File: config.mk
export PLATFORM = ihp-sg13g2
export DESIGN_NAME = pc_sequencer_flat
export DESIGN_NICKNAME = d
export VERILOG_FILES = /design/src/rtl/pc_seq_pkg.sv /design/src/rtl/pc_sequencer_if.sv /design/src/rtl/pc_adder.sv /design/src/rtl/pc_sequencer.sv /design/src/flat_wrapper.sv
export SDC_FILE = /design/constraint.sdc
export NUM_CORES = 1
export LEC_CHECK = 0
export BUFFER_PORTS_ARGS = -buffer_cell sg13g2_buf_2
export CORE_MARGIN = 18
export CORE_UTILIZATION = 45
export DETAILED_ROUTE_END_ITERATION = 8
export PLACE_DENSITY = 0.73
export SLEW_MARGIN = 10
export SYNTH_ARGS = -nofsm -noshare
export SYNTH_HDL_FRONTEND = slang
export SYNTH_HIERARCHICAL = 1
export SYNTH_SLANG_ARGS = --single-unit
File: constraint.sdc
create_clock -name clk -period 3.8 [get_ports clk]
set_clock_uncertainty 0.1 [all_clocks]
set_input_delay 0.38 -clock clk [delete_from_list [all_inputs] [get_ports clk]]
set_output_delay 0.38 -clock clk [all_outputs]
set_load 0.05 [all_outputs]
File: src/rtl/pc_seq_pkg.sv
// Shared types and constants for the program-counter sequencer.
// The PC_SEQ_PERF_EN build option itself is handled in pc_sequencer.sv.
package pc_seq_pkg;

  typedef enum logic [1:0] {
    ST_BOOT   = 2'd0,
    ST_RUN    = 2'd1,
    ST_WAIT   = 2'd2,
    ST_HALTED = 2'd3
  } pc_state_t;

  localparam int         INC_DEFAULT = 4;
  localparam logic [1:0] ALIGN_MASK  = 2'b11;

  // Only the two low address bits decide word alignment.
  function automatic logic is_misaligned(input logic [1:0] addr_lsb);
    return |(addr_lsb & ALIGN_MASK);
  endfunction

endpackage

File: src/rtl/pc_sequencer_if.sv
// IF-stage control bundle between the hazard/EX logic, the PC sequencer and imem.
// The PC_SEQ_PERF_EN counters are plain ports on pc_sequencer, not part of this bundle.
interface pc_sequencer_if #(
  parameter int XLEN = 32
);
  import pc_seq_pkg::*;

  logic            stall;
  logic            branch_taken;
  logic [XLEN-1:0] branch_target;
  logic            jump;
  logic [XLEN-1:0] jump_target;
  logic            halt_req;
  logic            resume;
  logic            imem_ready;
  logic [XLEN-1:0] pc;
  logic            fetch_valid;
  logic            flush;
  logic            fault;
  pc_state_t       state;

  modport master (
    output stall, branch_taken, branch_target, jump, jump_target,
           halt_req, resume, imem_ready,
    input  pc, fetch_valid, flush, fault, state
  );

  modport slave (
    input  stall, branch_taken, branch_target, jump, jump_target,
           halt_req, resume, imem_ready,
    output pc, fetch_valid, flush, fault, state
  );

endinterface

File: src/rtl/pc_adder.sv
// pcAdder: sequential next-PC increment, wrapping at XLEN bits.
// Not affected by the PC_SEQ_PERF_EN build option.
module pc_adder #(
  parameter int XLEN = 32,
  parameter int INC  = 4
) (
  input  logic [XLEN-1:0] pc_i,
  output logic [XLEN-1:0] pc_o
);

  assign pc_o = pc_i + XLEN'(INC);

endmodule

File: src/rtl/pc_sequencer.sv
// Program-counter sequencer: boot, sequential fetch, redirects, imem wait and halt.
// Define PC_SEQ_PERF_EN to add saturating fetch/redirect/stall counters.
//
//   state  | meaning
//   BOOT   | one cycle after reset, pc held, no fetch
//   RUN    | fetching, pc advances or is redirected
//   WAIT   | imem not ready, pc held until it accepts
//   HALTED | fetch stopped by halt_req or misaligned redirect
module pc_sequencer
  import pc_seq_pkg::*;
#(
  parameter int              XLEN      = 32,
  parameter logic [XLEN-1:0] RESET_VEC = '0,
  parameter int              INC       = INC_DEFAULT
) (
  input logic           clk,
  input logic           rst,
  pc_sequencer_if.slave bus
`ifdef PC_SEQ_PERF_EN
  ,
  output logic [31:0]   fetch_cnt,
  output logic [31:0]   redirect_cnt,
  output logic [31:0]   stall_cnt
`endif
);

  pc_state_t       state_q, state_d;
  logic [XLEN-1:0] pc_q, pc_d;
  logic            flush_q, flush_d;
  logic            fault_q, fault_d;
  logic [XLEN-1:0] pc_inc;

  logic            active;
  logic            redir_req;
  logic [XLEN-1:0] redir_tgt;
  logic            redir_bad;
  logic            go_halt;
  logic            go_redir;
  logic            hold_stall;
  logic            hold_rdy;
  logic            seq_adv;

  pc_adder #(
    .XLEN (XLEN),
    .INC  (INC)
  ) u_pc_adder (
    .pc_i (pc_q),
    .pc_o (pc_inc)
  );

  // Event decode shared by the FSM and the optional counters.
  // In WAIT an unready imem keeps us waiting even when stall is also high.
  always_comb begin
    active     = (state_q == ST_RUN) || (state_q == ST_WAIT);
    redir_req  = bus.jump | bus.branch_taken;
    redir_tgt  = bus.jump ? bus.jump_target : bus.branch_target;
    redir_bad  = is_misaligned(redir_tgt[1:0]);
    go_halt    = active & bus.halt_req;
    go_redir   = active & ~bus.halt_req & redir_req;
    hold_stall = active & ~bus.halt_req & ~redir_req & bus.stall &
                 ((state_q == ST_RUN) | bus.imem_ready);
    hold_rdy   = active & ~bus.halt_req & ~redir_req & ~hold_stall & ~bus.imem_ready;
    seq_adv    = active & ~bus.halt_req & ~redir_req & ~hold_stall & bus.imem_ready;
  end

  always_comb begin
    state_d = state_q;
    pc_d    = pc_q;
    flush_d = 1'b0;
    fault_d = fault_q;
    unique case (state_q)
      ST_BOOT: state_d = ST_RUN;
      ST_RUN, ST_WAIT: begin
        if (go_halt) begin
          state_d = ST_HALTED;
        end else if (go_redir) begin
          if (redir_bad) begin
            fault_d = 1'b1;
            state_d = ST_HALTED;
          end else begin
            pc_d    = redir_tgt;
            flush_d = 1'b1;
            state_d = ST_RUN;
          end
        end else if (hold_stall) begin
          state_d = ST_RUN;
        end else if (hold_rdy) begin
          state_d = ST_WAIT;
        end else if (seq_adv) begin
          pc_d    = pc_inc;
          state_d = ST_RUN;
        end
      end
      ST_HALTED: begin
        if (bus.resume && !fault_q) state_d = ST_RUN;
      end
      default: state_d = ST_BOOT;
    endcase
  end

  always_ff @(posedge clk or posedge rst) begin
    if (rst) begin
      state_q <= ST_BOOT;
      pc_q    <= RESET_VEC;
      flush_q <= 1'b0;
      fault_q <= 1'b0;
    end else begin
      state_q <= state_d;
      pc_q    <= pc_d;
      flush_q <= flush_d;
      fault_q <= fault_d;
    end
  end

  assign bus.pc          = pc_q;
  assign bus.state       = state_q;
  assign bus.fetch_valid = active;
  assign bus.flush       = flush_q;
  assign bus.fault       = fault_q;

`ifdef PC_SEQ_PERF_EN
  logic [31:0] fetch_cnt_q, fetch_cnt_d;
  logic [31:0] redirect_cnt_q, redirect_cnt_d;
  logic [31:0] stall_cnt_q, stall_cnt_d;

  // Counters stick at all-ones instead of wrapping.
  always_comb begin
    fetch_cnt_d    = fetch_cnt_q;
    redirect_cnt_d = redirect_cnt_q;
    stall_cnt_d    = stall_cnt_q;
    if (seq_adv && (fetch_cnt_q != '1))
      fetch_cnt_d = fetch_cnt_q + 32'd1;
    if (go_redir && !redir_bad && (redirect_cnt_q != '1))
      redirect_cnt_d = redirect_cnt_q + 32'd1;
    if ((hold_stall || hold_rdy) && (stall_cnt_q != '1))
      stall_cnt_d = stall_cnt_q + 32'd1;
  end

  always_ff @(posedge clk or posedge rst) begin
    if (rst) begin
      fetch_cnt_q    <= '0;
      redirect_cnt_q <= '0;
      stall_cnt_q    <= '0;
    end else begin
      fetch_cnt_q    <= fetch_cnt_d;
      redirect_cnt_q <= redirect_cnt_d;
      stall_cnt_q    <= stall_cnt_d;
    end
  end

  assign fetch_cnt    = fetch_cnt_q;
  assign redirect_cnt = redirect_cnt_q;
  assign stall_cnt    = stall_cnt_q;
`endif

endmodule

File: src/flat_wrapper.sv
// flat-port wrapper written by rule: the top's interface ports become plain ports
module pc_sequencer_flat import pc_seq_pkg::*;
#(
  parameter int              XLEN      = 32,
  parameter logic [XLEN-1:0] RESET_VEC = '0,
  parameter int              INC       = INC_DEFAULT
)
  (clk, rst, bus_stall, bus_branch_taken, bus_branch_target, bus_jump, bus_jump_target, bus_halt_req, bus_resume, bus_imem_ready, bus_pc, bus_fetch_valid, bus_flush, bus_fault, bus_state);
  pc_sequencer_if #(.XLEN(XLEN)) bus_i ();
  input logic clk;
  input logic rst;
  input wire logic [$bits(bus_i.stall)-1:0] bus_stall;
  input wire logic [$bits(bus_i.branch_taken)-1:0] bus_branch_taken;
  input wire logic [$bits(bus_i.branch_target)-1:0] bus_branch_target;
  input wire logic [$bits(bus_i.jump)-1:0] bus_jump;
  input wire logic [$bits(bus_i.jump_target)-1:0] bus_jump_target;
  input wire logic [$bits(bus_i.halt_req)-1:0] bus_halt_req;
  input wire logic [$bits(bus_i.resume)-1:0] bus_resume;
  input wire logic [$bits(bus_i.imem_ready)-1:0] bus_imem_ready;
  output wire logic [$bits(bus_i.pc)-1:0] bus_pc;
  output wire logic [$bits(bus_i.fetch_valid)-1:0] bus_fetch_valid;
  output wire logic [$bits(bus_i.flush)-1:0] bus_flush;
  output wire logic [$bits(bus_i.fault)-1:0] bus_fault;
  output wire logic [$bits(bus_i.state)-1:0] bus_state;
  assign bus_i.stall = bus_stall;
  assign bus_i.branch_taken = bus_branch_taken;
  assign bus_i.branch_target = bus_branch_target;
  assign bus_i.jump = bus_jump;
  assign bus_i.jump_target = bus_jump_target;
  assign bus_i.halt_req = bus_halt_req;
  assign bus_i.resume = bus_resume;
  assign bus_i.imem_ready = bus_imem_ready;
  assign bus_pc = bus_i.pc;
  assign bus_fetch_valid = bus_i.fetch_valid;
  assign bus_flush = bus_i.flush;
  assign bus_fault = bus_i.fault;
  assign bus_state = bus_i.state;
  pc_sequencer #(.XLEN(XLEN), .RESET_VEC(RESET_VEC), .INC(INC)) u_core (.clk(clk), .rst(rst), .bus(bus_i));
endmodule
After elaboration in Yosys (flattened, before gate mapping)
Index checks and enable logic that the tools add are counted. Widths: inputs -> output; s select.

Add/sub/neg operators: 1. Muxes and demuxes: 18. Bitwise gates (word level): 16. Reductions and logical operators: 10. Equality and inequality tests: 8.

Operators by type and width (number): $mux 32 (6); $add 32x3->32 const B (1); $mux 2 (7); $and 1x1->1 (9); $ne 2x1->1 const B (3); $ne 6x1->1 const B (1); $pmux 2 s3 (1); $reduce_and 6->1 (1); $not 1->1 (5); $eq 2x2->1 const B (2); $mux 1 (4); $reduce_and 4->1 (1); $reduce_or 2->1 (2); $eq 2x1->1 const B (1); $logic_not 2->1 (1); $ne 2x2->1 const B (1); $or 1x1->1 (2); $reduce_and 2->1 (1); $reduce_bool 2->1 (1); $logic_and 1x1->1 (1); $logic_not 1->1 (1); $logic_or 1x1->1 (1).

Register bits: 36.

Depth between registers and ports, before layout
Gate-level depths: netlist of run 1.

Depth after elaboration: 15. Gate-level depth with buffers: 7. Gate-level depth less buffers: 6.

Cells and area by module
Netlist of run 1, hierarchy kept.

Modules (own cells, without submodules): pc_sequencer (cells each 169, instances 1, area each 3960.8 µm²); pc_adder (cells each 72, instances 1, area each 841.9 µm²).

Worst setup path before layout of run 1
Ideal clock, no wire load.

Path kind: flip-flop to flip-flop. Start point: register u_core.pc_q[2], in the netlist u_core/bus.pc[2]. End point: register u_core.pc_q[31], in the netlist u_core/bus.pc[31]. Slack: 2.012 ns. Cell stages (with the launch flop): 8. Required time: 3.576 ns. Setup time: 0.124 ns. Period minus slack after synthesis: 1.788 ns. Arrival: 1.564 ns. Path through: dfrbpq_1 nand4_1 nor4_2 buf_8 nand4_1 xnor2_1 mux2_1 mux2_1.

Longest elaborated chain between the ends: 5.

RTL lines: from (decl) (line pc_sequencer.sv:28) `logic [XLEN-1:0] pc_q, pc_d;`; from (signal assigned) (line pc_sequencer.sv:109) `pc_q <= pc_d;`; $add 32x3->32 (line pc_adder.sv:11) `assign pc_o = pc_i + XLEN'(INC);`; via u_core.pc_inc[31] (line pc_sequencer.sv:31) `logic [XLEN-1:0] pc_inc;`; $mux 32 (line pc_sequencer.sv:89) `end else if (seq_adv) begin`; $mux 32 (line pc_sequencer.sv:87) `end else if (hold_rdy) begin`; $mux 32 (line pc_sequencer.sv:85) `end else if (hold_stall) begin`; $mux 32 (line pc_sequencer.sv:76) `end else if (go_redir) begin`.

The timed path passes the listed nets, and every way through them passes these cells. The select of a mux whose other input is x is not followed. A chain may end at the register's enable or synchronous reset.

Worst setup path after layout of run 1
Start point: register u_core.pc_q[2], in the netlist u_core/bus.pc[2]. End point: register u_core.pc_q[21], in the netlist u_core/bus.pc[21].

Same word-level chain as after synthesis.

==> impl_results.md, run 1 <==
- RSZ-0062 raised after global routing: false
- Post-synthesis sequential area ratio: 0.367
- Multi-input gate area: 0.00276 sq mm
- PortBufs: 108
- Share of Yosys cell area claimed by the top area cell type: 0.367
- N_taps: 0
- Clock Sinks: 36
- Max VDD drop: 2540 uV
- Starting DRT DRC Count: 60
- Rel. slew slack: 0.852
- Worst hold slack: 204 ps
- Grt ovf: 0
- Final nets: 436
- Place WS: 1830 ps
- Postcts setup bufs: 0
- Initial antenna violation count: 0
- Share of cells above drive strength 1: 0.339
- # DRC: 0
- Largest area contributor in the netlist: dfrbpq_1
- Core Box Area: 0.0105 sq mm
- Cell Area, Synth: 0.00480 sq mm
- Mean Syn Cell Area: 19.9 sq um
- Pins over their slew limit: 0
- Final Util: 0.556
- Diodes inserted: 0
- Drt first pass iters: 4
- Max FO, Critical Path: 8
- CTS tree: built
- Final wirelength: 9640 um
- Post-route antenna net violation count: 0
- # fillers: 594
- First-pass GRT wire length: 14800 um
- Largest net degree at the start of global routing: 9
- Vias in the first global route: 2215
- Register area: 0.00176 sq mm
- Max-fanout violation count: 0
- Fin. Hold Viols: 0
- Via count: 1997
- Fin worst setup slack: 1830 ps
- Drt wl/cell: 26.3 um
- Hold Path Class: flip-flop to flip-flop
- Num ports: 109
- Synth cell types: 30
- Maxcap violations: 0
- Post-Place Cell Area: 0.00568 sq mm
- Die Span X: 139 um
- Setup Viol. Count Final: 0
- Via-per-instance ratio: 5.46
- Req. time, crit path: 3810 ps
- Final TNS setup: 0 ps
- CP Data Arrival Time: 1980 ps
- Syn Nets: 313
- # rows: 27
- Die ar.: 0.0194 sq mm
- Worst-path clk slew: 40 ps
- Tcrit/Tclk final: 0.519
- Total number of yosys warnings: 5
- # hold bufs at CTS: 0
- Area delta synth->final: 21.4%
- H-tree depth: 3
- PwrDens: 252 mW/mm^2
- Initial core utilization: 0.458
- CTS Buf Count: 9
- Worst skew pair latency: 230 ps
- Flops & latches, synth: 36
- Startpoint Class: flip-flop
- Critical path class: flip-flop to flip-flop
- Final min period: 1970 ps
- Outcome: completed
- Die height: 139 um
- Slew @ Worst Pin: 372 ps
- Clock root buffer: buf_4
- Fmax: 507 MHz
- RD Place Congestion: 0.551
- Detailed placement HPWL: 8130 um
- CP Capture Type: flip-flop
- Leak: 323 nW
- Cells after Synth: 241
- Resized cells post-CTS: 0
- Clock tree buffer depth: 2
- GRT Total Usage: 0.0685
- Final Instance Area: 0.00583 sq mm
- Dominant cells by area after synthesis: dfrbpq_1 37%, mux2_1 36%, xnor2_1 7.6%
-- layer usage --
layer	wire length, um	GRT usage	up-vias
Metal5	0	0	-
Metal2	5370	0.174	855
Metal4	6	0	0
Metal1	-	-	1140
Metal3	4260	0.108	2
-- worst paths after layout --
check / start / end / slack (ps) / cells after the start
worst max register to register: u_core/bus.pc[2]$_DFFE_PP0P_ / u_core/bus.pc[21]$_DFFE_PP0P_ / 1830 / 7
worst min register to register: u_core/bus.fault$_DFFE_PP0P_ / u_core/bus.fault$_DFFE_PP0P_ / 200 / 1
max in group asynchronous: rst / u_core/bus.pc[25]$_DFFE_PP0P_ / 2500 / 5
worst max-delay path: u_core/bus.pc[2]$_DFFE_PP0P_ / u_core/bus.pc[21]$_DFFE_PP0P_ / 1830 / 7
min in group asynchronous: rst / u_core/bus.pc[4]$_DFFE_PP0P_ / 390 / 2
worst min-delay path: u_core/bus.fault$_DFFE_PP0P_ / u_core/bus.fault$_DFFE_PP0P_ / 200 / 1
-- synth_stat cells (all sizes together) --
| cell | count |
|---|---|
| and2 | 2 |
| nand3 | 9 |
| a21oi | 3 |
| and3 | 1 |
| mux2 | 96 |
| nor2 | 5 |
| xnor2 | 25 |
| and4 | 2 |
| buf | 15 |
| inv | 6 |
| dfrbpq | 36 |
| nand2b | 2 |
| a22oi | 2 |
| nand2 | 9 |
| nor3 | 5 |
| nor2b | 4 |
| o21ai | 1 |
| xor2 | 5 |
| nor4 | 2 |
| nand4 | 11 |
-- cells in the final DEF, fill, tap and decap left out, types with 5 or more instances in the layout --
master,n
buf_1,19
dfrbpq_1,36
inv_1,10
xor2_1,5
mux2_1,96
buf_4,9
nand4_1,11
nand3_1,9
xnor2_1,25
nand2_1,8
buf_2,108
-- state kept, by name (all words and copies together) (netlist names) --
signal	cells
u_core/bus.fault	1
u_core/bus.state	2
u_core/bus.flush	1
u_core/bus.pc	32
-- final cells by class --
cell class | count | share of cell area
clock buffers | 9 | 0.0224
clock inverters | 4 | 0.00373
inverters | 6 | 0.00560
multi-input cells | 184 | 0.474
flip-flops and latches | 36 | 0.303
repair buffers | 127 | 0.192
-- kinds of logic (layout without fill, tap and decap cells) --
family,after synthesis,count (layout),synth area share
AND/OR/NAND/NOR,52,52,0.109
AO/OA/AOI/OAI,6,6,0.0132
XOR/XNOR,30,30,0.0907
flip-flops,36,36,0.367
buffers and inverters,21,146,0.0574
multiplexers,96,96,0.363
-- per-stage QoR --
step | power (W) | std cells
finish | 0.00147 | 366
global route | 0.00154 | 366
CTS | 0.00148 | 366
detailed placement | 0.00130 | 353
global placement | 0.00129 | 353
floorplan | 0.00115 | 241
-- power breakdown --
group	switching, W	total [W]	internal (W)
Combinational	0.000299	0.000549	0.000251
Sequential	0.0000847	0.000741	0.000656
Clock	0.0000878	0.000178	0.0000898
-- worst max-delay path, cell delays in order, from the launching register on --
cell	delay, ps
dfrbpq_1	260
nand4_1	350
nor4_2	410
buf_1	230
nand4_1	160
xnor2_1	120
mux2_1	120
mux2_1	110
(Power assumes the default switching activity.)
==> inputs of run 2 (changes only) <==
--- a/config.mk
+++ b/config.mk
@@ -5,11 +5,12 @@
 export SDC_FILE = /design/constraint.sdc
 export NUM_CORES = 1
 export LEC_CHECK = 0
+export ABC_AREA = 1
 export BUFFER_PORTS_ARGS = -buffer_cell sg13g2_buf_2
 export CORE_MARGIN = 18
 export CORE_UTILIZATION = 45
 export DETAILED_ROUTE_END_ITERATION = 8
-export PLACE_DENSITY = 0.73
+export PLACE_DENSITY = 0.74
 export SLEW_MARGIN = 10
 export SYNTH_ARGS = -nofsm -noshare
 export SYNTH_HDL_FRONTEND = slang
==> constraint.sdc (replaced) <==
create_clock -name clk -period 1.7 [get_ports clk]
set_clock_uncertainty 0.1 [all_clocks]
set_input_delay 0.17 -clock clk [delete_from_list [all_inputs] [get_ports clk]]
set_output_delay 0.17 -clock clk [all_outputs]
set_load 0.05 [all_outputs]
==> run 2 against run 1 <==
  * Clock power grew 140%
  * Total power grew to 2.7 times the previous value
  * Final cell count grew 58%
  * The run now ends with negative setup slack unresolved
==> impl_results.md, run 2 <==
- Outcome: finished with violations (was completed)
- Failing checks: negative setup slack
- Fmax: 466 MHz (was 507 MHz)
- Final wirelength: 12400 um (was 9640 um)
- CTS tree: built (unchanged)
- Vias in the first global route: 3059 (was 2215)
- Die ar.: 0.0207 sq mm (was 0.0194 sq mm)
- Starting DRT DRC Count: 170 (was 60)
- Pins over their slew limit: 0 (unchanged)
- Final Instance Area: 0.00677 sq mm (was 0.00583 sq mm)
- GRT Total Usage: 0.0820 (was 0.0685)
- Ys flop type: dfrbpq_1 (unchanged)
- Initial core utilization: 0.460 (was 0.458)
- Largest area contributor in the netlist: dfrbpq_1 (unchanged)
- Hold endpoint: u_core/bus.state[0]$_DFFE_PP0P_ (was u_core/bus.fault$_DFFE_PP0P_)
- FF-to-FF End: u_core/bus.pc[30]$_DFFE_PP0P_ (was u_core/bus.pc[21]$_DFFE_PP0P_)
- Via-per-instance ratio: 5.27 (was 5.46)
- CP Data Arrival Time: 2160 ps (was 1980 ps)
- Share of cells above drive strength 1: 0.324 (was 0.339)
- Critical path class: flip-flop to flip-flop (unchanged)
- Metal2 WL: 6960 um (was 5370 um)
- Cells after Synth: 395 (was 241)
- # DRC: 0 (unchanged)
- # fillers: 622 (was 594)
- Final nets: 644 (was 436)
- Num ports: 109 (unchanged)
- Hold Path Depth: 3 (was 1)
- # rows: 28 (was 27)
- Flops & latches, synth: 36 (unchanged)
- Hold Path Class: input pin to flip-flop (was flip-flop to flip-flop)
- Startpoint Class: flip-flop (unchanged)
- Fin worst setup slack: -445 ps (was 1830 ps)
- Max-fanout violation count: 0 (unchanged)
- RSZ-0062 raised after global routing: true (was false)
- Die height: 144 um (was 139 um)
- Fin. Hold Viols: 0 (unchanged)
- Clock tree buffer depth: 2 (unchanged)
- Area delta synth->final: 29.3% (was 21.4%)
- Setup Viol. Count Final: 14 (was 0)
- First-pass GRT wire length: 19200 um (was 14800 um)
- Mean Syn Cell Area: 13.2 sq um (was 19.9 sq um)
- Core Box Area: 0.0114 sq mm (was 0.0105 sq mm)
- Req. time, crit path: 1710 ps (was 3810 ps)
- Post-Place Cell Area: 0.00641 sq mm (was 0.00568 sq mm)
- Worst-path clk slew: 40 ps (about the same)
- Initial antenna violation count: 0 (unchanged)
- Rel. slew slack: 0.898 (was 0.852)
- N_taps: 0 (unchanged)
- Max FO, Critical Path: 3 (was 8)
- Max FFs per register: 32 (unchanged)
- Syn Nets: 467 (was 313)
- Detailed placement HPWL: 9920 um (was 8130 um)
- Share of Yosys cell area claimed by the top area cell type: 0.337 (was 0.367)
- R2R Setup Slk: -450 ps (was 1830 ps)
- Maxcap violations: 0 (unchanged)
- Max stage delay on crit path: 190 ps (was 410 ps)
- Clock Sinks: 36 (unchanged)
- Most common cell after layout, fill and taps aside: buf_2 (unchanged)
- Hold Startpoint: bus_imem_ready (was u_core/bus.fault$_DFFE_PP0P_)
- Worst r2r src: u_core/bus.pc[3]$_DFFE_PP0P_ (was u_core/bus.pc[2]$_DFFE_PP0P_)
- PwrDens: 590 mW/mm^2 (was 252 mW/mm^2)
- # hold bufs at CTS: 0 (unchanged)
- R2R depth: 19 (was 7)
- CTS Buf Count: 9 (unchanged)
- PortBufs: 108 (unchanged)
- Grt ovf: 0 (unchanged)
- Most frequent cell after synthesis: nand2_1 (was mux2_1)
- Cell Area, Synth: 0.00523 sq mm (was 0.00480 sq mm)
- Slowest stage cell, crit path: dfrbpq_2 (was nor4_2)
- Post-synthesis sequential area ratio: 0.337 (was 0.367)
- CP bufs+invs: 3 (was 1)
- Tcrit/Tclk final: 1.26 (was 0.519)
- Worst skew pair latency: 230 ps (about the same)
- Die Span X: 144 um (was 139 um)
- H-tree depth: 3 (unchanged)
- Slew @ Worst Pin: 255 ps (was 372 ps)
- Worst hold slack: 68.9 ps (was 204 ps)
- Diodes inserted: 0 (unchanged)
- Total number of yosys warnings: 5 (unchanged)
- Synth cell types: 22 (was 30)
- Max VDD drop: 9430 uV (was 2540 uV)
- Clock root buffer: buf_4 (unchanged)
- Cell Chain, Critical Path: nand2_2 > nor3_2 > nand4_1 > nor3_2 > nand4_1 > buf_2 > nor3_2 > nand3_1 > nor3_2 > nand3_1 > buf_2 > nor2_2 > nand3_1 > nand2_1 > nand2_1 > inv_1 > o21ai_1 > nand2_2 > nand2_2 (was nand4_1 > nor4_2 > buf_1 > nand4_1 > xnor2_1 > mux2_1 > mux2_1)
- CP delay by family, top: simple AND/OR/NAND/NOR gates (unchanged)
- Drt first pass iters: 4 (unchanged)
- Largest net degree at the start of global routing: 9 (unchanged)
- Post-synth top cells: 79 x nand2_1, 59 x inv_1, 42 x nand3_1, 36 x dfrbpq_1, 35 x o21ai_1 (was 96 x mux2_1, 36 x dfrbpq_1, 25 x xnor2_1, 11 x nand4_1, 9 x nand3_1)
- Most Frequent Cell on Critical Path: nor3_2
- Post-route antenna net violation count: 0 (unchanged)
- Final min period: 2150 ps (was 1970 ps)
- CP Capture Type: flip-flop (unchanged)
- Drt wl/cell: 21.5 um (was 26.3 um)
- Leak: 328 nW (was 323 nW)
- Wire length on Metal3: 4970 um (was 4260 um)
- RD Place Congestion: 0.539 (was 0.551)
- Most frequent cells in the layout: 116 x buf_2, 75 x buf_1, 74 x nand2_1 (was 108 x buf_2, 96 x mux2_1, 36 x dfrbpq_1)
- Metal4 wire len: 456 um (was 6 um)
- Dominant cells by area after synthesis: dfrbpq_1 34%, nand2_1 11%, mux2_1 11% (was dfrbpq_1 37%, mux2_1 36%, xnor2_1 7.6%)
- Via count: 3042 (was 1997)
==> run 2: cell types whose count changed in the layout (fill, tap and decap cells not counted), sizes merged, moves of 3 or more <==
| cell | change |
|---|---|
| nor2 | +10 |
| nand2 | +103 |
| buf | +65 |
| nand4 | -9 |
| xnor2 | -14 |
| o21ai | +34 |
| nor3 | +3 |
| inv | +53 |
| a21oi | +5 |
| nand3 | +33 |
| nor2b | -4 |
| mux2 | -65 |
| xor2 | +3 |
==> run 2: power by group <==
group / switching (W) / internal, W
registers: 0.000194 / 0.00159
clock network: 0.000208 / 0.000221
logic: 0.00114 / 0.000636
total: 0.00155 / 0.00245
==> run 2: tightest hold or removal path, delay by kind of cell <==
kind,cells,cell delay [ps]
buffers and inverters,2,100
and+or+nand+nor,1,60
==> run 2: logic make-up (layout without fill, tap and decap cells) <==
logic type | Yosys count | in the layout | share of synthesized area
mux | 31 | 31 | 0.107
simple gates | 183 | 183 | 0.307
compound gates | 44 | 44 | 0.0766
xor+xnor | 19 | 19 | 0.0527
buf+inv | 82 | 264 | 0.119
flops | 36 | 36 | 0.337
==> run 2: timing repair <==
action                                  4_1_cts  5_1_grt
pin swaps                                    10        8
setup buffers                                27        6
resized for setup                             7       13
endpoints found under the hold margin         0        0
endpoints found under the setup margin       13       21
==> run 2: metal layers <==
layer	track usage	part of all wire	vias up
Metal1	-	-	1641
Metal2	0.218	0.56	1316
Metal3	0.121	0.40	85
Metal4	0.000454	0.037	0
Metal5	0	0	-
==> run 2: how the worst max path moves through the flow <==
stage,end,startpoint,slack (ps),depth (start not counted)
global route,u_core/bus.pc[30]$_DFFE_PP0P_,u_core/bus.pc[3]$_DFFE_PP0P_,-660,17
detailed placement,u_core/bus.pc[26]$_DFFE_PP0P_,u_core/bus.pc[4]$_DFFE_PP0P_,-410,17
global placement,u_core/bus.pc[31]$_DFFE_PP0P_,u_core/bus.pc[4]$_DFFE_PP0P_,-310,17
floorplan,u_core/bus.pc[30]$_DFFE_PP0P_,u_core/bus.pc[3]$_DFFE_PP0P_,-650,16
CTS,u_core/bus.pc[30]$_DFFE_PP0P_,u_core/bus.pc[3]$_DFFE_PP0P_,-350,17
finish,u_core/bus.pc[30]$_DFFE_PP0P_,u_core/bus.pc[3]$_DFFE_PP0P_,-450,19
==> run 2: per-stage QoR <==
stage / util / power (W) / instances / setup WS [ps] / TNS (ps)
3_3_place_gp: 0.563 / 0.00351 / 545 / -307 / -2390
3_5_place_dp: 0.563 / 0.00355 / 545 / -405 / -3220
4_1_cts: 0.595 / 0.00399 / 585 / -348 / -3580
5_1_grt: 0.595 / 0.00422 / 577 / -657 / -6110
6_report: 0.595 / 0.00399 / 577 / -445 / -3620
2_1_floorplan: - / 0.00302 / 395 / -653 / -5610
==> run 2: area by class of cell <==
| class | count | area (sq um) | share of cell area |
|---|---|---|---|
| clock inverters | 4 | 21.8 | 0.00322 |
| flip-flops and latches | 36 | 1770 | 0.262 |
| multi-input cells | 277 | 2900 | 0.428 |
| inverters | 59 | 328 | 0.0485 |
| clock buffers | 12 | 152 | 0.0225 |
| repair buffers | 189 | 1600 | 0.236 |
